==> src/rtl/hdmi_pattern_src.sv <==
// Video timing generator with a built-in test-pattern source (solid, gradient, bars, checker).
// Outputs are registered one cycle behind the raster counters; disabling always finishes the frame.
module hdmi_pattern_src #(
   parameter int horizontal_res = 64,
   parameter int vertical_res   = 64,
   parameter int h_fp           = 4,
   parameter int h_sync         = 4,
   parameter int h_bp           = 4,
   parameter int v_fp           = 2,
   parameter int v_sync         = 2,
   parameter int v_bp           = 2
) (
   input  logic        hdmi_clk,
   input  logic        hdmi_rst_n,
   input  logic        en,
   input  logic [1:0]  mode,
   input  logic [23:0] solid_rgb,
   output logic        hdmi_hs,
   output logic        hdmi_vs,
   output logic        hdmi_de,
   output logic [31:0] hdmi_data,
   output logic [7:0]  frame_cnt,
   output logic        busy
);

   localparam int HT = horizontal_res + h_fp + h_sync + h_bp;
   localparam int VT = vertical_res + v_fp + v_sync + v_bp;
   localparam int HW = $clog2(HT);
   localparam int VW = $clog2(VT);

   localparam logic [HW-1:0] H_ACT  = HW'(horizontal_res);
   localparam logic [HW-1:0] H_SS   = HW'(horizontal_res + h_fp);
   localparam logic [HW-1:0] H_SL   = HW'(horizontal_res + h_fp + h_sync - 1);
   localparam logic [HW-1:0] H_LAST = HW'(HT - 1);
   localparam logic [VW-1:0] V_ACT  = VW'(vertical_res);
   localparam logic [VW-1:0] V_SS   = VW'(vertical_res + v_fp);
   localparam logic [VW-1:0] V_SL   = VW'(vertical_res + v_fp + v_sync - 1);
   localparam logic [VW-1:0] V_LAST = VW'(VT - 1);
   localparam logic [HW+2:0] BAR_DIV = (HW+3)'(horizontal_res);

   localparam logic [1:0] ST_IDLE  = 2'd0;
   localparam logic [1:0] ST_RUN   = 2'd1;
   localparam logic [1:0] ST_DRAIN = 2'd2;

   logic [1:0]    state_q, state_d;
   logic [HW-1:0] hcnt_q, hcnt_d;
   logic [VW-1:0] vcnt_q, vcnt_d;
   logic [7:0]    frame_q, frame_d;
   logic [1:0]    mode_q, mode_d;
   logic [23:0]   rgb_q, rgb_d;
   logic          hs_q, hs_d, vs_q, vs_d, de_q, de_d, busy_q, busy_d;
   logic [31:0]   data_q, data_d;

   logic          running, h_last, v_last, frame_end, frame_start;
   logic [1:0]    mode_eff;
   logic [23:0]   rgb_eff, pix;
   logic [7:0]    x8, y8;
   logic [2:0]    bar;
   logic          chk;

   always_comb begin
      running     = (state_q != ST_IDLE);
      h_last      = (hcnt_q == H_LAST);
      v_last      = (vcnt_q == V_LAST);
      frame_end   = running && h_last && v_last;
      frame_start = (state_q == ST_RUN) && (hcnt_q == '0) && (vcnt_q == '0);

      state_d = state_q;
      hcnt_d  = hcnt_q;
      vcnt_d  = vcnt_q;
      frame_d = frame_q;
      mode_d  = mode_q;
      rgb_d   = rgb_q;

      case (state_q)
         ST_IDLE:  if (en) state_d = ST_RUN;
         ST_RUN:   if (!en) state_d = ST_DRAIN;
         ST_DRAIN: begin
            if (en)             state_d = ST_RUN;
            else if (frame_end) state_d = ST_IDLE;
         end
         default:  state_d = ST_IDLE;
      endcase

      if (running) begin
         if (h_last) begin
            hcnt_d = '0;
            vcnt_d = v_last ? '0 : vcnt_q + VW'(1);
         end else begin
            hcnt_d = hcnt_q + HW'(1);
         end
         if (frame_end) frame_d = frame_q + 8'd1;
      end

      // The pixel at frame start already uses the freshly sampled pattern settings.
      if (frame_start) begin
         mode_d = mode;
         rgb_d  = solid_rgb;
      end
   end

   always_comb begin
      mode_eff = frame_start ? mode : mode_q;
      rgb_eff  = frame_start ? solid_rgb : rgb_q;
      x8       = 8'(hcnt_q);
      y8       = 8'(vcnt_q);
      bar      = 3'({hcnt_q, 3'b000} / BAR_DIV);
      chk      = x8[3] ^ y8[3] ^ frame_q[0];

      case (mode_eff)
         2'd0:    pix = rgb_eff;
         2'd1:    pix = {x8, y8, frame_q};
         2'd2:    pix = {{8{bar[2]}}, {8{bar[1]}}, {8{bar[0]}}};
         default: pix = {24{chk}};
      endcase

      de_d   = running && (hcnt_q < H_ACT) && (vcnt_q < V_ACT);
      hs_d   = !(running && (hcnt_q >= H_SS) && (hcnt_q <= H_SL));
      vs_d   = !(running && (vcnt_q >= V_SS) && (vcnt_q <= V_SL));
      data_d = de_d ? {8'h00, pix} : 32'h0;
      busy_d = running;
   end

   always_ff @(posedge hdmi_clk or negedge hdmi_rst_n) begin
      if (!hdmi_rst_n) begin
         state_q <= ST_IDLE;
         hcnt_q  <= '0;
         vcnt_q  <= '0;
         frame_q <= 8'd0;
         mode_q  <= 2'd0;
         rgb_q   <= 24'h0;
         hs_q    <= 1'b1;
         vs_q    <= 1'b1;
         de_q    <= 1'b0;
         data_q  <= 32'h0;
         busy_q  <= 1'b0;
      end else begin
         state_q <= state_d;
         hcnt_q  <= hcnt_d;
         vcnt_q  <= vcnt_d;
         frame_q <= frame_d;
         mode_q  <= mode_d;
         rgb_q   <= rgb_d;
         hs_q    <= hs_d;
         vs_q    <= vs_d;
         de_q    <= de_d;
         data_q  <= data_d;
         busy_q  <= busy_d;
      end
   end

   assign hdmi_hs   = hs_q;
   assign hdmi_vs   = vs_q;
   assign hdmi_de   = de_q;
   assign hdmi_data = data_q;
   assign frame_cnt = frame_q;
   assign busy      = busy_q;

endmodule

==> config.mk <==
export PLATFORM = asap7
export DESIGN_NAME = hdmi_pattern_src
export DESIGN_NICKNAME = d
export VERILOG_FILES = /design/src/rtl/hdmi_pattern_src.sv
export SDC_FILE = /design/constraint.sdc
export NUM_CORES = 1
export LEC_CHECK = 0
export ABC_AREA = 1
export BUFFER_PORTS_ARGS = -buffer_cell BUFx2_ASAP7_75t_R
export CORE_UTILIZATION = 43
export CORNER = WC
export CTS_CLUSTER_DIAMETER = 40
export CTS_CLUSTER_SIZE = 10
export DETAILED_ROUTE_END_ITERATION = 8
export HOLD_SLACK_MARGIN = 3.0
export PLACE_DENSITY = 0.67
export REMOVE_ABC_BUFFERS = 1
export SYNTH_ARGS = -nofsm -noshare
export SYNTH_HDL_FRONTEND = slang
export SYNTH_SLANG_ARGS = --single-unit
==> constraint.sdc <==
# times in ps, capacitances in fF
create_clock -name hdmi_clk -period 440 [get_ports hdmi_clk]
set_input_delay 44 -clock hdmi_clk [delete_from_list [all_inputs] [get_ports hdmi_clk]]
set_output_delay 44 -clock hdmi_clk [all_outputs]
set_load 0.5 [all_outputs]
==> results.toml <==
[outcome]
status = "finished with violations"
failed_checks = "setup timing"

[critical_path]
crit_fanout = 8
crit_slowest_cell = "DFFASRHQNx1"
cp-end-kind = "flip-flop"
r2r_cells = 9
r2r-start = "vcnt_q[4]"
path_common_cell = "NAND2x2"
cp-endpoint = "hdmi_data[15]"
cpPeakStageDelay_ps = 102
start_kind = "flip-flop"
regToRegEndpoint = "hdmi_data[15]"
rrSetupSlack_ps = -14
arrival_ps = 518
worstPathRequired_ps = 503
critPathKind = "reg -> reg"
crit_chain = "NAND2x1 -> NOR2x1 -> NAND2x2 -> INVx2 -> NAND2x2 -> OAI21x1 -> NOR3x2 -> NOR2x2 -> AOI21x1"
cp-startpoint = "vcnt_q[4]"

[global_routing]
grt_pass1_vias = 4546
m2_usage = 0.1665
gr-total-overflow = 0
grt_use_m3 = 0.1645
track_usage = 0.07865
grt_max_degree = 29
grt_pass1_wl_mm = 2.101
grt-busiest-layer = "M2"
m4_usage = 0.01811

[cells_and_area]
mostFrequentLayoutCells = "BUFx2, DFFASRHQNx1, TIEHIx1, INVx1, OAI21x1"
syn_to_final_growth_pct = 29.28
fill_cells = 818
diodes = 0
layout_commonest_cell = "BUFx2"
fin_nets = 729
fin_util = 0.5726
drive_gt1_frac = 0.3418

[floorplan]
num_io_pins = 73
coreArea_um2 = 150.9
die_h_um = 14.47
die_w_um = 14.47
start_util = 0.4429
dieArea_um2 = 209.3
row_count = 45

[detailed_routing]
drt_iter0_drc = 94
dr_total_vias = 4619
drc = 0
wl_per_cell_um = 1.614
viasPerCell = 5.810
drt-total-wl_mm = 1.283
dr.pass1.iters = 4
detail-route-antenna-nets = 0

[clocking]
cts_tree = "done"
cts_inserted_buffers = 9
path_clk_slew_ps = 40
clock-root-buffer = "BUFx4"
clock_path_buffers = 2
clock_sinks = 78
clk_latency_ps = 96
cts_max_level = 3

[pwr]
switching_power_uw = 352.8
clock_power_share = 0.129
irDropWorstVdd_uv = 3199
internal_power_uw = 439.4
comb_power_share = 0.555
power.total_uw = 793.0
seq_power_share = 0.316
netSwitchingFraction = 0.4449
p_leak_nw = 834.7
p_per_area_mw_per_mm2 = 9179

[synthesis]
synthFlopType = "DFFASRHQNx1"
synthCells = 460
ys_seq_area_frac = 0.4424
synth_cell_types = 28
synthesis.area_um2 = 66.84
synth_xor_area_frac = 0.03839
synth_compound_area_frac = 0.1649
synth-simple-area-share = 0.2552
synthAdderAreaFrac = 0
ys_warn_count = 1
synth_comb_area_leader = "simple AND/OR/NAND/NOR gates"
ys_ff_latch = 78
synth.avg_cell_area_um2 = 0.1453
synthArstFlopShare = 1.000

[sta]
fmax_ghz = 2.201
fin_skew_ps = 7.123
maxSlewViolCount = 0
hold_violations = 0
setup_viol = 24
rsz0062_at_grt = "yes"
whs_ps = 9.417
worst_slew_pin_slew_ps = 179.1
relSlewSlack = 0.4403
finalCriticalPeriod_ps = 454.3
post-route-period-util = 1.033
worst_slack_ps = -14.31
setup_tns_ps = -259.4

[worst_hold_path]
min_from = "en"
hp-class = "in -> reg"

[flow_run]
maxCapViolations = 0

[placement]
gp_congestion = 0.5287
port_buffers = 64
place_hpwl_um = 980.2
-- power by group through the flow --
stage	registers [mW]	clock network (mW)	logic, mW
finish	0.251	0.102	0.440
global placement	0.254	0	0.423
detailed placement	0.256	0	0.429
CTS	0.251	0.104	0.437
global route	0.254	0.109	0.466
floorplan	0.260	0	0.318
-- worst min-delay path by stage --
stage / end / slack [ps] / cells after the start
4_1_cts: rgb_q[18] / 3 / 4
6_report: state_q[1] / 9 / 4
3_5_place_dp: busy / 73 / 1
2_1_floorplan: hdmi_hs / 1 / 0
3_3_place_gp: busy / 72 / 1
5_1_grt: state_q[1] / 4 / 4
-- sequential cells by signal, summed over array words and instances, names as in the netlist --
signal / count
mode_q: 2
hdmi_vs: 1
hcnt_q: 7
hdmi_data: 24
rgb_q: 24
hdmi_de: 1
state_q: 2
hdmi_hs: 1
vcnt_q: 7
frame_cnt: 8
busy: 1
-- per-layer routing --
metal | up-vias | wire [um]
M7 | - | 0
M1 | 1818 | -
M5 | 0 | 59
M4 | 58 | 85
M3 | 215 | 661
M6 | 0 | 0
M2 | 2528 | 477
-- logic make-up (layout without fill, tap and decap cells) --
group	count (synthesis)	in the layout
AND/OR/NAND/NOR	148	148
buffers and inverters	119	280
AO/OA/AOI/OAI	97	97
flip-flops	78	78
XOR/XNOR	16	16
other	2	86
-- critical path, delay by kind of cell, from the launching register on --
family                 cells  cell delay, ps
buffers and inverters      1              16
AND/OR/NAND/NOR            6             232
flip-flops                 1             102
AO/OA/AOI/OAI              2              69
-- cell type report --
type,count,area [um^2],share of cell area
Sequential cell,78,29.57,0.3422
Inverter,83,3.718,0.04303
Multi-Input combinational cell,261,30.90,0.3576
Tie cell,86,3.762,0.04354
Clock inverter,6,0.5540,0.006412
Clock buffer,10,1.094,0.01266
Tap cell,90,2.624,0.03037
Timing Repair Buffer,181,14.19,0.1642
-- metrics by stage --
step	cell area [um^2]	worst slack [ps]	instances
final	86.40	-14.31	795
after global routing	86.40	-31.94	795
after floorplan	67.64	-367.2	508
after detailed placement	80.47	-15.18	727
after global placement	80.47	-7.579	727
after CTS	85.13	-13.67	783
-- repair_timing --
action / 4_1_cts / 5_1_grt
hold endpoints to repair: 52 / 5
gates resized for setup: 4 / 10
hold buffers: 39 / 5
setup buffers: 1 / 7
pin swaps: 3 / 5
endpoints found under the setup margin: 28 / 32
-- cell usage after synthesis, types with 2 or more instances --
| library cell | number | share of area |
|---|---|---|
| NAND2x2 | 4 | 0.0087 |
| INVx2 | 2 | 0.0017 |
| INVx1 | 81 | 0.053 |
| OR2x2 | 2 | 0.0026 |
| BUFx2 | 25 | 0.027 |
| AO21x1 | 8 | 0.010 |
| XOR2x2 | 15 | 0.036 |
| OA21x2 | 4 | 0.0061 |
| NOR2x2 | 3 | 0.0065 |
| AOI21x1 | 26 | 0.045 |
| NOR2x1 | 46 | 0.060 |
| OR3x1 | 3 | 0.0039 |
| OAI21x1 | 59 | 0.10 |
| BUFx3 | 9 | 0.012 |
| AND2x2 | 5 | 0.0065 |
| NOR3x1 | 47 | 0.11 |
| NAND2x1 | 27 | 0.035 |
| AND3x1 | 7 | 0.0092 |
| DFFASRHQNx1 | 78 | 0.44 |
Power figures use the tool's default switching activity.
